`src/rtl/minigpu_pkg.sv`:
```
// Shared definitions for the triangle batch fetcher: FSM encoding,
// edge-record field layout and vertex-index width.
package minigpu_pkg;

    localparam int IDX_W     = 16;
    localparam int EDGE_OFF0 = 0;
    localparam int EDGE_OFF1 = 16;
    localparam int EDGE_OFF2 = 32;

    typedef enum logic [2:0] {
        IDLE   = 3'd0,
        E_REQ  = 3'd1,
        E_WAIT = 3'd2,
        V_REQ  = 3'd3,
        V_WAIT = 3'd4,
        OUT    = 3'd5,
        DONE   = 3'd6
    } draw_state_e;

    function automatic logic [IDX_W-1:0] edge_field(input logic [3*IDX_W-1:0] rec,
                                                    input logic [1:0]         k);
        case (k)
            2'd1:    return rec[EDGE_OFF1 +: IDX_W];
            2'd2:    return rec[EDGE_OFF2 +: IDX_W];
            default: return rec[EDGE_OFF0 +: IDX_W];
        endcase
    endfunction

    function automatic logic is_degenerate(input logic [3*IDX_W-1:0] rec);
        logic [IDX_W-1:0] a, b, c;
        a = rec[EDGE_OFF0 +: IDX_W];
        b = rec[EDGE_OFF1 +: IDX_W];
        c = rec[EDGE_OFF2 +: IDX_W];
        return (a == b) || (b == c) || (a == c);
    endfunction

endpackage

```
`src/rtl/cmd_draw_tri_batch_if.sv`:
```
// Command, RAM-port and triangle-output signals of the batch fetcher.
// master = the fetcher itself, slave = command source / RAMs / consumer.
interface cmd_draw_tri_batch_if #(
    parameter int DEPTH     = 1024,
    parameter int DW_VERTEX = 64,
    parameter int DW_EDGE   = 48,
    parameter int CW        = 8
);
    localparam int AW = $clog2(DEPTH);

    logic                 draw_req_pulse;
    logic [15:0]          edge_addr;
    logic [CW-1:0]        tri_count;
    logic [DW_EDGE-1:0]   edge_data;
    logic [DW_VERTEX-1:0] vertex_data;
    logic [AW-1:0]        ADDR_EDGE;
    logic                 RE_EDGE;
    logic [AW-1:0]        ADDR_VERTEX;
    logic                 RE_VERTEX;
    logic                 tri_valid;
    logic                 tri_ready;
    logic [DW_VERTEX-1:0] tri_v0;
    logic [DW_VERTEX-1:0] tri_v1;
    logic [DW_VERTEX-1:0] tri_v2;
    logic [CW-1:0]        tri_idx;
    logic                 BUSY;
    logic                 done_pulse;
    logic                 err_range;

    modport master (
        input  draw_req_pulse, edge_addr, tri_count, edge_data, vertex_data, tri_ready,
        output ADDR_EDGE, RE_EDGE, ADDR_VERTEX, RE_VERTEX, tri_valid,
               tri_v0, tri_v1, tri_v2, tri_idx, BUSY, done_pulse, err_range
    );

    modport slave (
        output draw_req_pulse, edge_addr, tri_count, edge_data, vertex_data, tri_ready,
        input  ADDR_EDGE, RE_EDGE, ADDR_VERTEX, RE_VERTEX, tri_valid,
               tri_v0, tri_v1, tri_v2, tri_idx, BUSY, done_pulse, err_range
    );

endinterface

```
`src/rtl/draw_rd_timer.sv`:
```
// Loadable down-counter timing a RAM read; done_o is high in the cycle the
// read data is due (RD_LAT-th cycle after the load).
module draw_rd_timer #(
    parameter int W = 4
) (
    input  logic         CLK,
    input  logic         rst_n,
    input  logic         load_i,
    input  logic [W-1:0] load_val_i,
    output logic         done_o
);

    logic [W-1:0] cnt_q, cnt_d;

    always_comb begin
        cnt_d = cnt_q;
        if (load_i) begin
            cnt_d = load_val_i;
        end else if (cnt_q != '0) begin
            cnt_d = cnt_q - 1'b1;
        end
    end

    always_ff @(posedge CLK or negedge rst_n) begin
        if (!rst_n) begin
            cnt_q <= '0;
        end else begin
            cnt_q <= cnt_d;
        end
    end

    assign done_o = (cnt_q == W'(1));

endmodule

```
`src/rtl/cmd_draw_tri_batch.sv`:
```
// Triangle batch fetcher: per triangle one edge read then three vertex reads,
// presented on a valid/ready output. Define DRAW_TRI_CULL_EN to skip degenerate records.
module cmd_draw_tri_batch
    import minigpu_pkg::*;
#(
    parameter int DEPTH     = 1024,
    parameter int DW_VERTEX = 64,
    parameter int DW_EDGE   = 48,
    parameter int RD_LAT    = 1,
    parameter int CW        = 8
) (
    input  logic                  CLK,
    input  logic                  rst_n,
    cmd_draw_tri_batch_if.master  bus
);

    localparam int AW = $clog2(DEPTH);
    localparam int TW = 4;

    draw_state_e          state_q, state_d, adv_state;
    logic [IDX_W-1:0]     base_q, base_d;
    logic [CW-1:0]        count_q, count_d;
    logic [CW:0]          i_q, i_d, i_inc;
    logic [1:0]           k_q, k_d;
    logic [DW_EDGE-1:0]   edge_q, edge_d;
    logic [DW_VERTEX-1:0] vtx_q [3];
    logic                 err_q, err_d;

    logic                 vtx_ld, clr, t_done, re_edge, re_vertex, cull;
    logic                 e_in_range, v_in_range;
    logic [IDX_W:0]       e_addr_full;
    logic [IDX_W-1:0]     fld;
    logic [AW-1:0]        addr_edge, addr_vertex;

    // Range checks are done at 17 bits so base+i can never alias into the RAM.
    assign e_addr_full = {1'b0, base_q} + (IDX_W+1)'(i_q);
    assign e_in_range  = e_addr_full < (IDX_W+1)'(DEPTH);
    assign fld         = edge_field(edge_q[3*IDX_W-1:0], k_q);
    assign v_in_range  = {1'b0, fld} < (IDX_W+1)'(DEPTH);
    assign i_inc       = i_q + 1'b1;
    assign adv_state   = (i_inc < {1'b0, count_q}) ? E_REQ : DONE;

`ifdef DRAW_TRI_CULL_EN
    assign cull = is_degenerate(edge_q[3*IDX_W-1:0]);
`else
    assign cull = 1'b0;
`endif

    draw_rd_timer #(.W(TW)) u_timer (
        .CLK        (CLK),
        .rst_n      (rst_n),
        .load_i     (re_edge | re_vertex),
        .load_val_i (TW'(RD_LAT)),
        .done_o     (t_done)
    );

    always_comb begin
        state_d     = state_q;
        base_d      = base_q;
        count_d     = count_q;
        i_d         = i_q;
        k_d         = k_q;
        edge_d      = edge_q;
        err_d       = err_q;
        re_edge     = 1'b0;
        re_vertex   = 1'b0;
        addr_edge   = '0;
        addr_vertex = '0;
        vtx_ld      = 1'b0;
        clr         = 1'b0;
        case (state_q)
            IDLE: begin
                if (bus.draw_req_pulse) begin
                    err_d = 1'b0;
                    if (bus.tri_count == '0) begin
                        state_d = DONE;
                    end else begin
                        base_d  = bus.edge_addr;
                        count_d = bus.tri_count;
                        i_d     = '0;
                        state_d = E_REQ;
                    end
                end
            end
            E_REQ: begin
                if (!e_in_range) begin
                    err_d   = 1'b1;
                    state_d = DONE;
                end else begin
                    re_edge   = 1'b1;
                    addr_edge = e_addr_full[AW-1:0];
                    state_d   = E_WAIT;
                end
            end
            E_WAIT: begin
                if (t_done) begin
                    edge_d  = bus.edge_data;
                    k_d     = 2'd0;
                    state_d = V_REQ;
                end
            end
            V_REQ: begin
                // Culled or out-of-range triangles are dropped without output.
                if (k_q == 2'd0 && cull) begin
                    i_d     = i_inc;
                    state_d = adv_state;
                end else if (!v_in_range) begin
                    err_d   = 1'b1;
                    i_d     = i_inc;
                    state_d = adv_state;
                end else begin
                    re_vertex   = 1'b1;
                    addr_vertex = fld[AW-1:0];
                    state_d     = V_WAIT;
                end
            end
            V_WAIT: begin
                if (t_done) begin
                    vtx_ld = 1'b1;
                    if (k_q == 2'd2) begin
                        state_d = OUT;
                    end else begin
                        k_d     = k_q + 2'd1;
                        state_d = V_REQ;
                    end
                end
            end
            OUT: begin
                if (bus.tri_ready) begin
                    i_d     = i_inc;
                    state_d = adv_state;
                end
            end
            DONE: begin
                clr     = 1'b1;
                base_d  = '0;
                count_d = '0;
                i_d     = '0;
                k_d     = '0;
                edge_d  = '0;
                state_d = IDLE;
            end
            default: state_d = IDLE;
        endcase
    end

    always_ff @(posedge CLK or negedge rst_n) begin
        if (!rst_n) begin
            state_q <= IDLE;
            base_q  <= '0;
            count_q <= '0;
            i_q     <= '0;
            k_q     <= '0;
            edge_q  <= '0;
            err_q   <= 1'b0;
        end else begin
            state_q <= state_d;
            base_q  <= base_d;
            count_q <= count_d;
            i_q     <= i_d;
            k_q     <= k_d;
            edge_q  <= edge_d;
            err_q   <= err_d;
        end
    end

    for (genvar gi = 0; gi < 3; gi++) begin : g_vtx
        always_ff @(posedge CLK or negedge rst_n) begin
            if (!rst_n) begin
                vtx_q[gi] <= '0;
            end else if (clr) begin
                vtx_q[gi] <= '0;
            end else if (vtx_ld && k_q == 2'(gi)) begin
                vtx_q[gi] <= bus.vertex_data;
            end
        end
    end

    assign bus.ADDR_EDGE   = addr_edge;
    assign bus.RE_EDGE     = re_edge;
    assign bus.ADDR_VERTEX = addr_vertex;
    assign bus.RE_VERTEX   = re_vertex;
    assign bus.tri_valid   = (state_q == OUT);
    assign bus.tri_v0      = vtx_q[0];
    assign bus.tri_v1      = vtx_q[1];
    assign bus.tri_v2      = vtx_q[2];
    assign bus.tri_idx     = i_q[CW-1:0];
    assign bus.BUSY        = (state_q != IDLE) && (state_q != DONE);
    assign bus.done_pulse  = (state_q == DONE);
    assign bus.err_range   = err_q;

endmodule

```
`src/flat_wrapper.sv`:
```
// flat-port wrapper written by rule: the top's interface ports become plain ports
module cmd_draw_tri_batch_flat import minigpu_pkg::*;
#(
    parameter int DEPTH     = 1024,
    parameter int DW_VERTEX = 64,
    parameter int DW_EDGE   = 48,
    parameter int RD_LAT    = 1,
    parameter int CW        = 8
)
  (CLK, rst_n, bus_draw_req_pulse, bus_edge_addr, bus_tri_count, bus_edge_data, bus_vertex_data, bus_tri_ready, bus_ADDR_EDGE, bus_RE_EDGE, bus_ADDR_VERTEX, bus_RE_VERTEX, bus_tri_valid, bus_tri_v0, bus_tri_v1, bus_tri_v2, bus_tri_idx, bus_BUSY, bus_done_pulse, bus_err_range);
  cmd_draw_tri_batch_if #(.DEPTH(DEPTH), .DW_VERTEX(DW_VERTEX), .DW_EDGE(DW_EDGE), .CW(CW)) bus_i ();
  input  logic CLK;
  input  logic rst_n;
  input wire logic [$bits(bus_i.draw_req_pulse)-1:0] bus_draw_req_pulse;
  input wire logic [$bits(bus_i.edge_addr)-1:0] bus_edge_addr;
  input wire logic [$bits(bus_i.tri_count)-1:0] bus_tri_count;
  input wire logic [$bits(bus_i.edge_data)-1:0] bus_edge_data;
  input wire logic [$bits(bus_i.vertex_data)-1:0] bus_vertex_data;
  input wire logic [$bits(bus_i.tri_ready)-1:0] bus_tri_ready;
  output wire logic [$bits(bus_i.ADDR_EDGE)-1:0] bus_ADDR_EDGE;
  output wire logic [$bits(bus_i.RE_EDGE)-1:0] bus_RE_EDGE;
  output wire logic [$bits(bus_i.ADDR_VERTEX)-1:0] bus_ADDR_VERTEX;
  output wire logic [$bits(bus_i.RE_VERTEX)-1:0] bus_RE_VERTEX;
  output wire logic [$bits(bus_i.tri_valid)-1:0] bus_tri_valid;
  output wire logic [$bits(bus_i.tri_v0)-1:0] bus_tri_v0;
  output wire logic [$bits(bus_i.tri_v1)-1:0] bus_tri_v1;
  output wire logic [$bits(bus_i.tri_v2)-1:0] bus_tri_v2;
  output wire logic [$bits(bus_i.tri_idx)-1:0] bus_tri_idx;
  output wire logic [$bits(bus_i.BUSY)-1:0] bus_BUSY;
  output wire logic [$bits(bus_i.done_pulse)-1:0] bus_done_pulse;
  output wire logic [$bits(bus_i.err_range)-1:0] bus_err_range;
  assign bus_i.draw_req_pulse = bus_draw_req_pulse;
  assign bus_i.edge_addr = bus_edge_addr;
  assign bus_i.tri_count = bus_tri_count;
  assign bus_i.edge_data = bus_edge_data;
  assign bus_i.vertex_data = bus_vertex_data;
  assign bus_i.tri_ready = bus_tri_ready;
  assign bus_ADDR_EDGE = bus_i.ADDR_EDGE;
  assign bus_RE_EDGE = bus_i.RE_EDGE;
  assign bus_ADDR_VERTEX = bus_i.ADDR_VERTEX;
  assign bus_RE_VERTEX = bus_i.RE_VERTEX;
  assign bus_tri_valid = bus_i.tri_valid;
  assign bus_tri_v0 = bus_i.tri_v0;
  assign bus_tri_v1 = bus_i.tri_v1;
  assign bus_tri_v2 = bus_i.tri_v2;
  assign bus_tri_idx = bus_i.tri_idx;
  assign bus_BUSY = bus_i.BUSY;
  assign bus_done_pulse = bus_i.done_pulse;
  assign bus_err_range = bus_i.err_range;
  cmd_draw_tri_batch #(.DEPTH(DEPTH), .DW_VERTEX(DW_VERTEX), .DW_EDGE(DW_EDGE), .RD_LAT(RD_LAT), .CW(CW)) u_core (.CLK(CLK), .rst_n(rst_n), .bus(bus_i));
endmodule
```
`config.mk`:
```
export PLATFORM = ihp-sg13g2
export DESIGN_NAME = cmd_draw_tri_batch_flat
export DESIGN_NICKNAME = d
export VERILOG_FILES = /design/src/rtl/minigpu_pkg.sv /design/src/rtl/cmd_draw_tri_batch_if.sv /design/src/rtl/draw_rd_timer.sv /design/src/rtl/cmd_draw_tri_batch.sv /design/src/flat_wrapper.sv
export SDC_FILE = /design/constraint.sdc
export NUM_CORES = 1
export LEC_CHECK = 0
export BUFFER_PORTS_ARGS = -buffer_cell sg13g2_buf_2
export CORE_ASPECT_RATIO = 0.6
export CORE_UTILIZATION = 40
export DETAILED_ROUTE_END_ITERATION = 10
export GPL_TIMING_DRIVEN = 0
export MAX_ROUTING_LAYER = Metal4
export PLACE_DENSITY = 0.76
export SLEW_MARGIN = 15
export SYNTH_ARGS = -nofsm -noshare
export SYNTH_HDL_FRONTEND = slang
export SYNTH_SLANG_ARGS = --single-unit
```
`constraint.sdc`:
```
create_clock -name CLK -period 1.8 [get_ports CLK]
set_clock_uncertainty 0.15 [all_clocks]
set_input_delay 0.27 -clock CLK [delete_from_list [all_inputs] [get_ports CLK]]
set_output_delay 0.27 -clock CLK [all_outputs]
set_load 0.03 [all_outputs]
```
# Yosys cells after proc, flatten, opt, wreduce, memory -nomap -nowiden
# Index checks and enable logic that the tools add are counted.
op_classes:
  addsub: 4
  n_lt_le_gt_ge: 3
  eq_ne: 18
  muxes: 51
  bitwise_logic: 1
  n_reduce_logical: 24
ops:
  columns: ["cell", "count"]
  rows:
  - ["two-way mux 64 bit", 6]
  - ["case mux 48 bit (2 select lines)", 1]
  - ["case mux 16 bit (2 select lines)", 2]
  - ["two-way mux 48 bit", 1]
  - ["two-way mux 10 bit", 4]
  - ["two-way mux 9 bit", 4]
  - ["case mux 9 bit (4 select lines)", 1]
  - ["two-way mux 16 bit", 2]
  - ["two-way mux 3 bit", 9]
  - ["case mux 3 bit (6 select lines)", 1]
  - ["adder 16 x 9 -> 17 bit", 1]
  - ["< comparator 17 x 11 -> 1 bit, second input constant", 1]
  - ["< comparator 16 x 11 -> 1 bit, second input constant", 1]
  - ["two-way mux 8 bit", 2]
  - ["case mux 8 bit (2 select lines)", 1]
  - ["!= test 2 bit, second input constant", 6]
  - ["AND reduction 4 bit", 3]
  - ["nonzero test 2 bit", 6]
  - ["two-way mux 1 bit", 10]
  - ["adder 9 x 1 -> 9 bit, second input constant", 1]
  - ["== test 3 bit, second input constant", 3]
  - ["< comparator 9 x 8 -> 1 bit", 1]
  - ["nonzero test 3 bit", 3]
  - ["zero test 8 bit", 1]
  - ["21 further kinds", 30]
word_totals:
  regBits: 283
  inputBits: 140
  output_inout_bits: 226
  elab_cells: 112

# Longest topological paths before layout
# Gate-level depths: netlist of the first run.
logic_depth:
  depth_word: 7
  mapped_depth: 12
  mapped_depth_nobuf: 9

# Hierarchy
# Synthesis of the first run repeated with hierarchy kept, for this count alone.
unflattened:
  cells_unflattened: 1515
  area_unflattened_um2: 24316.1
modules_own_cells:
  columns: ["module", "instances", "cells_per_inst", "area_each_um2", "seq_area_each_um2"]
  rows:
  - ["cmd_draw_tri_batch", 1, 1495, 23955.1, 13667.9]
  - ["draw_rd_timer", 1, 20, 361.0, 196.0]

# Worst setup path after synthesis of the first run
# Ideal clock, no wire load.
synth_timing:
  kind: "register to output"
  startpoint: "register u_core.i_q[1]"
  endpoint: "output bus_ADDR_EDGE[9]"
  arrival_ns: 1.511
  setup_slack_ns: -0.131
  path_stages_with_launch: 12
  n_path_buf: 4
  path_cell_list: "dfrbpq_1 -> buf_16 -> a22oi_1 -> o21ai_1 -> buf_4 -> a221oi_1 -> or3_1 -> a21oi_2 -> or3_1 -> buf_8 -> buf_8 -> nor3_1"
synth_between:
  elab_chain_cells: 4
synth_lines:
  columns: ["item", "line", "text"]
  rows:
  - ["start: declaration", "cmd_draw_tri_batch.sv:23", "logic [CW:0] i_q, i_d, i_inc;"]
  - ["start signal: assignment", "cmd_draw_tri_batch.sv:160", "i_q <= i_d;"]
  - ["adder 16 x 9 -> 17 bit *", "cmd_draw_tri_batch.sv:36", "assign e_addr_full = {1'b0, base_q} + (IDX_W+1)'(i_q);"]
  - ["< comparator 17 x 11 -> 1 bit", "cmd_draw_tri_batch.sv:37", "assign e_in_range = e_addr_full < (IDX_W+1)'(DEPTH);"]
  - ["two-way mux 10 bit *", "cmd_draw_tri_batch.sv:86", "if (!e_in_range) begin"]
  - ["two-way mux 10 bit *", "cmd_draw_tri_batch.sv:71", "case (state_q)"]
  - ["end: declaration", "flat_wrapper.sv:20", "output wire logic [$bits(bus_i.ADDR_EDGE)-1:0] bus_ADDR_EDGE;"]
# Mark *: on every way between the ends. The rest lies on a longest branch, timed or not.

# Final worst setup path of the first run
layout_timing:
  startpoint: "register u_core.i_q[7]"
  endpoint: "output bus_ADDR_EDGE[9]"
# Same word-level chain as after synthesis.

==> metrics.md, run 1 <==
| Metric | Value |
|---|---|
| Largest family of logic cells by synthesized area | `simple AND/OR/NAND/NOR gates` |
| Slew headroom | `85.18%` |
| Crit path max fanout | `8` |
| Worst Max-Slew Pin Slew | `371.5 ps` |
| CP arrival | `1940 ps` |
| Largest net degree at the start of global routing | `9` |
| Lkg Pwr | `1931 nW` |
| Vias | `13800` |
| Core area | `60060 um2` |
| Reg2Reg Depth | `13` |
| VDD IR max | `9809 uV` |
| Fin crit share | `130.9%` |
| Yosys reg bits | `283` |
| Yosys Warn Count | `1` |
| R2R Path End | `u_core.u_timer.cnt_q[0]$_DFFE_PN0P_` |
| CTS Buffer Depth | `3` |
| Die Width | `353.5 um` |
| Metal4 wire len | `4207 um` |
| # setup viols final | `17` |
| Unrepaired setup endpoints after global routing | `true` |
| Xor/xnor share of the synthesized area | `1.133%` |
| Dominant synthesized flop cell | `dfrbpq_1` |
| Routability Congestion | `0.7303` |
| Metal3 WL | `35440 um` |
| Mux share of post-synthesis cell area | `0.7456%` |
| CP Class | `reg2out` |
| First-pass GRT wire length | `110400 um` |
| CTS H-tree depth | `3` |
| Post-DR wirelength/cell | `34.86 um` |
| Height of the die | `226.1 um` |
| Max Clk Rate | `0.4243 GHz` |
| Clock Tree Root | `buf_16` |
| Initial Utilization | `40.53%` |
| Crit path capture type | `output port` |
| WL Metal2 | `36410 um` |
| Max-fanout violation count | `0` |
| IO buf count | `365` |
| Vias in the first global route | `14120` |
| Pre-Repair DR Iteration Count | `5` |
| Synthesized Nets | `1651` |
| Violated checks | `negative setup slack` |
| WHS Path Cells | `3` |
| Clk sink count | `283` |
| N_taps | `0` |
| Fin nets | `2319` |
| GRT Residual Overflow | `0` |
| Seq/Total Area, Yosys | `56.97%` |
| Post-DP Area | `28770 um2` |
| Most frequent cells in the layout | `buf_2 (425), nand2_1 (425), dfrbpq_1 (271), a21oi_1 (229), buf_1 (193)` |
| Dpl hpwl | `59120 um` |
| PnR worst setup slack | `-556.9 ps` |
| R2r startpoint | `u_core.i_q[7]$_DFFE_PN0P_` |
| Row count | `50` |
| HP Start | `bus_edge_addr[6]` |
| Critical Path RT | `1380 ps` |
| Final core occ | `55.87%` |
| PwrDens | `725.5 nW/um2` |
| Max Slew Vio Count | `0` |
| CTS tree | `built` |
| Vias per std cell | `6.324` |
| Worst R2R Setup Slack | `-140 ps` |
| Wirelength, routed | `76060 um` |
| Min Tclk post-route | `2357 ps` |
| Post-synthesis compound-gate area fraction | `14.72%` |
| # IOs | `366` |
| Status | `finished, violations left` |
| N_diodes | `0` |
| Hold Path Class | `in2reg` |
| Synth Instances | `1511` |
| Gr usage total | `16.60%` |
| CP startpoint | `u_core.i_q[7]$_DFFE_PN0P_` |
| Share of cells above drive strength 1 | `28.87%` |
| Synthesized area | `24340 um2` |
| Max_cap viols | `0` |
| Post-route DRC | `0` |
| Area share of and/or/nand/nor cells after synthesis | `19.40%` |
| Final instance area | `33560 um2` |
| Syn-to-layout area delta | `37.87%` |
| Syn avg cell area | `16.11 um2` |
| Clk slew on worst S/H paths | `20 ps` |
| Crit start category | `flip-flop` |
| Library cells used by synthesis | `35` |
| Die footprint | `79900 um2` |
| Detailed router's first-iteration violation count | `1153` |
| Hold Violations, Final | `0` |
| Initial antenna violation count | `0` |
| TritonCTS Buffers | `45` |
| Post-DRT Antenna Nets | `0` |
| Skew-Pair Late Insertion Delay | `270 ps` |
| WHS Endpoint | `u_core.base_q[6]$_DFFE_PN0P_` |
==> how the worst max path moves through the flow <==
stage | end | slack [ps] | depth (start not counted)
after detailed placement | bus_ADDR_EDGE[9] | -680 | 13
after global placement | u_core.bus.tri_v0[43]$_DFFE_PN0P_ | -2380 | 1
after floorplan | bus_ADDR_EDGE[0] | -20 | 11
final | bus_ADDR_EDGE[9] | -560 | 14
after global routing | bus_ADDR_EDGE[9] | -640 | 14
after CTS | bus_ADDR_EDGE[9] | -450 | 12
==> power by group <==
part / switching (W) / internal (W)
sequential: 0.000723 / 0.0110
clock: 0.00202 / 0.00404
combinational: 0.00405 / 0.00249
total: 0.00679 / 0.0175
==> cell families (layout without fill, tap and decap cells) <==
group,count (synthesis),after routing
buffers and inverters,219,890
multiplexers,10,10
AND/OR/NAND/NOR,604,604
XOR/XNOR,19,19
flip-flops,283,283
AO/OA/AOI/OAI,376,376
==> area by class of cell <==
cell class / instances / area [um2]
buffer: 119 / 1105
sequential: 283 / 13890
multi-input combinational: 1009 / 8958
inverter: 88 / 497.1
timing repair buffer: 633 / 6842
clock buffer: 50 / 2268
fill: 3160 / 26500
==> synth_stat cells (2+ instances only) <==
master | number | share of area (%)
buf_1 | 69 | 2.1
and3_1 | 3 | 0.16
buf_2 | 51 | 1.9
a21oi_2 | 3 | 0.18
buf_8 | 5 | 0.48
buf_16 | 2 | 0.37
or3_1 | 3 | 0.16
mux2_1 | 10 | 0.75
a21oi_1 | 235 | 8.8
buf_4 | 4 | 0.24
a21o_1 | 4 | 0.21
xor2_1 | 5 | 0.30
a221oi_1 | 8 | 0.48
or2_1 | 3 | 0.11
inv_1 | 87 | 1.9
dfrbpq_1 | 283 | 57
nor4_1 | 8 | 0.36
nor3_2 | 3 | 0.20
xnor2_1 | 14 | 0.84
nand3_1 | 38 | 1.4
nand3b_1 | 8 | 0.42
a22oi_1 | 55 | 2.5
nor2_1 | 50 | 1.5
nor3_1 | 14 | 0.52
nand2_1 | 431 | 13
nand2b_1 | 20 | 0.75
o21ai_1 | 71 | 2.6
and2_1 | 9 | 0.34
nor2b_1 | 9 | 0.34
==> stage by stage <==
step	hold WS (ps)	setup TNS, ps	cells	worst slack [ps]	power, W
after floorplan	126.1	-222.4	1511	-23.94	0.01502
after global placement	135.0	-644580	1876	-2383	0.01713
after detailed placement	137.9	-83700	2029	-684.2	0.01755
after CTS	0.2207	-4532	2165	-449.6	0.02398
after global routing	0.5642	-9094	2182	-643.7	0.02519
final	32.79	-6268	2182	-556.9	0.02434
==> metal layers <==
layer / vias up / GRT usage (%) / share of wire, %
Metal5: - / - / 0
Metal4: 0 / 0.6821 / 5.5
Metal3: 645 / 20.34 / 47
Metal2: 6610 / 27.70 / 48
Metal1: 6543 / - / -
==> timing repair <==
| action | CTS | global route |
|---|---|---|
| pin swaps | 34 | 27 |
| hold buffers | 44 | 3 |
| setup buffers | 51 | 20 |
| setup endpoints to repair | 251 | 238 |
| gates resized for setup | 170 | 106 |
| hold endpoints to repair | 49 | 4 |
==> sequential cells by signal, summed over array words and instances, names as in the netlist <==
| signal | flops |
|---|---|
| u_core.bus.tri_v2 | 64 |
| u_core.edge_q | 48 |
| u_core.u_timer.cnt_q | 4 |
| u_core.bus.err_range | 1 |
| u_core.i_q | 9 |
| u_core.bus.tri_v1 | 64 |
| u_core.base_q | 16 |
| u_core.count_q | 8 |
| u_core.state_q | 3 |
| u_core.k_q | 2 |
| u_core.bus.tri_v0 | 64 |
==> worst max-delay path, cell delays in order, from the launching register on <==
cell,delay (ps)
dfrbpq_2,190
buf_8,80
xor2_1,110
buf_1,90
nand3b_1,80
inv_1,70
a221oi_1,150
buf_2,140
a21oi_2,80
or3_1,170
buf_8,90
buf_16,70
buf_16,70
nor3_2,150
buf_8,130
Note: power is estimated with default switching activity, not from simulation.
==> run 2, diff against run 1 <==
BUFFER_PORTS_ARGS = unset   (was -buffer_cell sg13g2_buf_2)
DONT_BUFFER_PORTS = 1   (was unset)
PLACE_DENSITY = 0.68   (was 0.76)
==> run 2 against run 1 <==
Against the previous run:
- the run ends with negative hold slack, negative setup slack unresolved
- utilization decreased by 3.5 points
- non-clock buffer count decreased by 292
- final cell count decreased by 13%
- cell area decreased by 6.2%
- critical endpoint unchanged
==> metrics.md, run 2 (synthesis gave the netlist of run 1 again) <==
| Metric | Value |
|---|---|
| Status | `finished, violations left` |
| Violated checks | `negative hold slack, negative setup slack` |
| VDD IR max | `12150 uV` |
| PwrDens | `756.2 nW/um2` |
| CTS Buffer Depth | `3` |
| Crit path capture type | `output port` |
| PnR worst setup slack | `-524.2 ps` |
| Worst Max-Slew Pin Slew | `691.0 ps` |
| Crit start category | `flip-flop` |
| Setup tns final | `-6017 ps` |
| Initial Utilization | `40.53%` |
| CTS tree | `built` |
| Clk sink count | `283` |
| Critical Path RT | `1380 ps` |
| Fin nets | `2027` |
| Worst R2R Setup Slack | `-150 ps` |
| Initial antenna violation count | `0` |
| Max-fanout violation count | `0` |
| Detailed router's first-iteration violation count | `997` |
| Post-DRT Antenna Nets | `0` |
| CTS H-tree depth | `3` |
| Hold Violations, Final | `15` |
| Post-route DRC | `0` |
| Gr usage total | `15.72%` |
| Crit path max fanout | `8` |
| TritonCTS Buffers | `45` |
| Skew-Pair Late Insertion Delay | `270 ps` |
| Height of the die | `226.1 um` |
| Dpl hpwl | `53210 um` |
| # setup viols final | `28` |
| Fin crit share | `129.1%` |
| Syn-to-layout area delta | `29.35%` |
| Fin Hold WS | `-24.97 ps` |
| CP Class | `reg2out` |
| N_taps | `0` |
| Most frequent cells in the layout | `nand2_1 (419), dfrbpq_1 (267), a21oi_1 (221), buf_1 (163), dlygate4sd3_1 (139)` |
| Row count | `50` |
| Clk slew on worst S/H paths | `20 ps` |
| Clock Tree Root | `buf_16` |
| Most common cell after layout, fill and taps aside | `nand2_1` |
| Vias per std cell | `6.697` |
| Slew headroom | `72.44%` |
| Share of cells above drive strength 1 | `15.56%` |
| First-pass GRT wire length | `104000 um` |
| Vias | `12660` |
| IO buf count | `0` |
| Die footprint | `79900 um2` |
| N_diodes | `0` |
| Unrepaired setup endpoints after global routing | `true` |
| GRT Residual Overflow | `0` |
| Vias in the first global route | `12520` |
| Setup WS pre-CTS | `-608.7 ps` |
| Pre-Repair DR Iteration Count | `5` |
| Lkg Pwr | `2046 nW` |
| Post-DP Area | `25090 um2` |
| Largest net degree at the start of global routing | `283` |
| Post-DR wirelength/cell | `38.32 um` |
| Die Width | `353.5 um` |
| Wirelength, routed | `72430 um` |
| Final instance area | `31480 um2` |
| Core area | `60060 um2` |
| Max_cap viols | `0` |
| Max Clk Rate | `0.4303 GHz` |
| Routability Congestion | `0.6991` |
| Final core occ | `52.42%` |
| Hold Path Class | `in2async` |
| Max Slew Vio Count | `0` |
| # IOs | `366` |
| CP arrival | `1900 ps` |
| Min Tclk post-route | `2324 ps` |
## run 2: changes by cell type in the layout (fill, tap and decap cells not counted), moves of 4 or more
cell	delta
buf_1	-30
buf_4	+6
nand2_1	-6
a21oi_2	+8
dlygate4sd3_1	+92
buf_2	-341
dfrbpq_1	-4
buf_8	-20
a21oi_1	-8
dfrbpq_2	+4
nand2_2	+6
## run 2: path summary, 6_finish.rpt
kind,start,end,cells past startpoint
min,rst_n,u_core.bus.tri_v2[20]$_DFFE_PN0P_,0
max reg2reg,u_core.i_q[1]$_DFFE_PN0P_,u_core.state_q[2]$_DFFE_PN0P_,14
max in group asynchronous,rst_n,u_core.state_q[1]$_DFFE_PN0P_,0
max,u_core.i_q[1]$_DFFE_PN0P_,bus_ADDR_EDGE[9],12
min in group CLK,bus_draw_req_pulse,u_core.bus.err_range$_DFFE_PN0P_,3
min reg2reg,u_core.base_q[15]$_DFFE_PN0P_,u_core.base_q[15]$_DFFE_PN0P_,2
## run 2: through the flow
step | total power (W) | instances
floorplan | 0.01502 | 1511
global placement | 0.01618 | 1511
detailed placement | 0.01658 | 1613
CTS | 0.02318 | 1837
global route | 0.02462 | 1890
finish | 0.02381 | 1890
## run 2: where the power goes
| part | switching [W] | internal, W |
|---|---|---|
| sequential | 0.00190 | 0.0110 |
| combinational | 0.00269 | 0.00211 |
| clock | 0.00203 | 0.00404 |
## run 2: area by class of cell
cell class	instances	area (um2)
Fill cell	3173	28580
Sequential cell	283	13890
Multi-Input combinational cell	1009	9014
Timing Repair Buffer	337	4560
Clock buffer	50	2268
Buffer	123	1239
Inverter	88	508.0
## run 2: routing by layer
metal	track usage, %	wire (um)
Metal3	19.51	33870
Metal5	-	0
Metal2	26.29	35280
Metal4	0.2793	3285
## run 2: critical path: stages, from the launching register on
cell      delay [ps]
dfrbpq_2         200
a22oi_1          130
o21ai_1          110
buf_4            100
buf_1             70
a221oi_1         150
or3_1            180
a21oi_2           90
or3_1            160
buf_8             90
buf_16            70
buf_16            80
nor3_2           220
## run 2: timing repair
| action | CTS | global route |
|---|---|---|
| endpoints found under the hold margin | 266 | 0 |
| setup buffers | 39 | 59 |
| gates resized for setup | 161 | 119 |
| endpoints found under the setup margin | 245 | 251 |
| hold buffers | 139 | 0 |
| pin swaps | 35 | 32 |
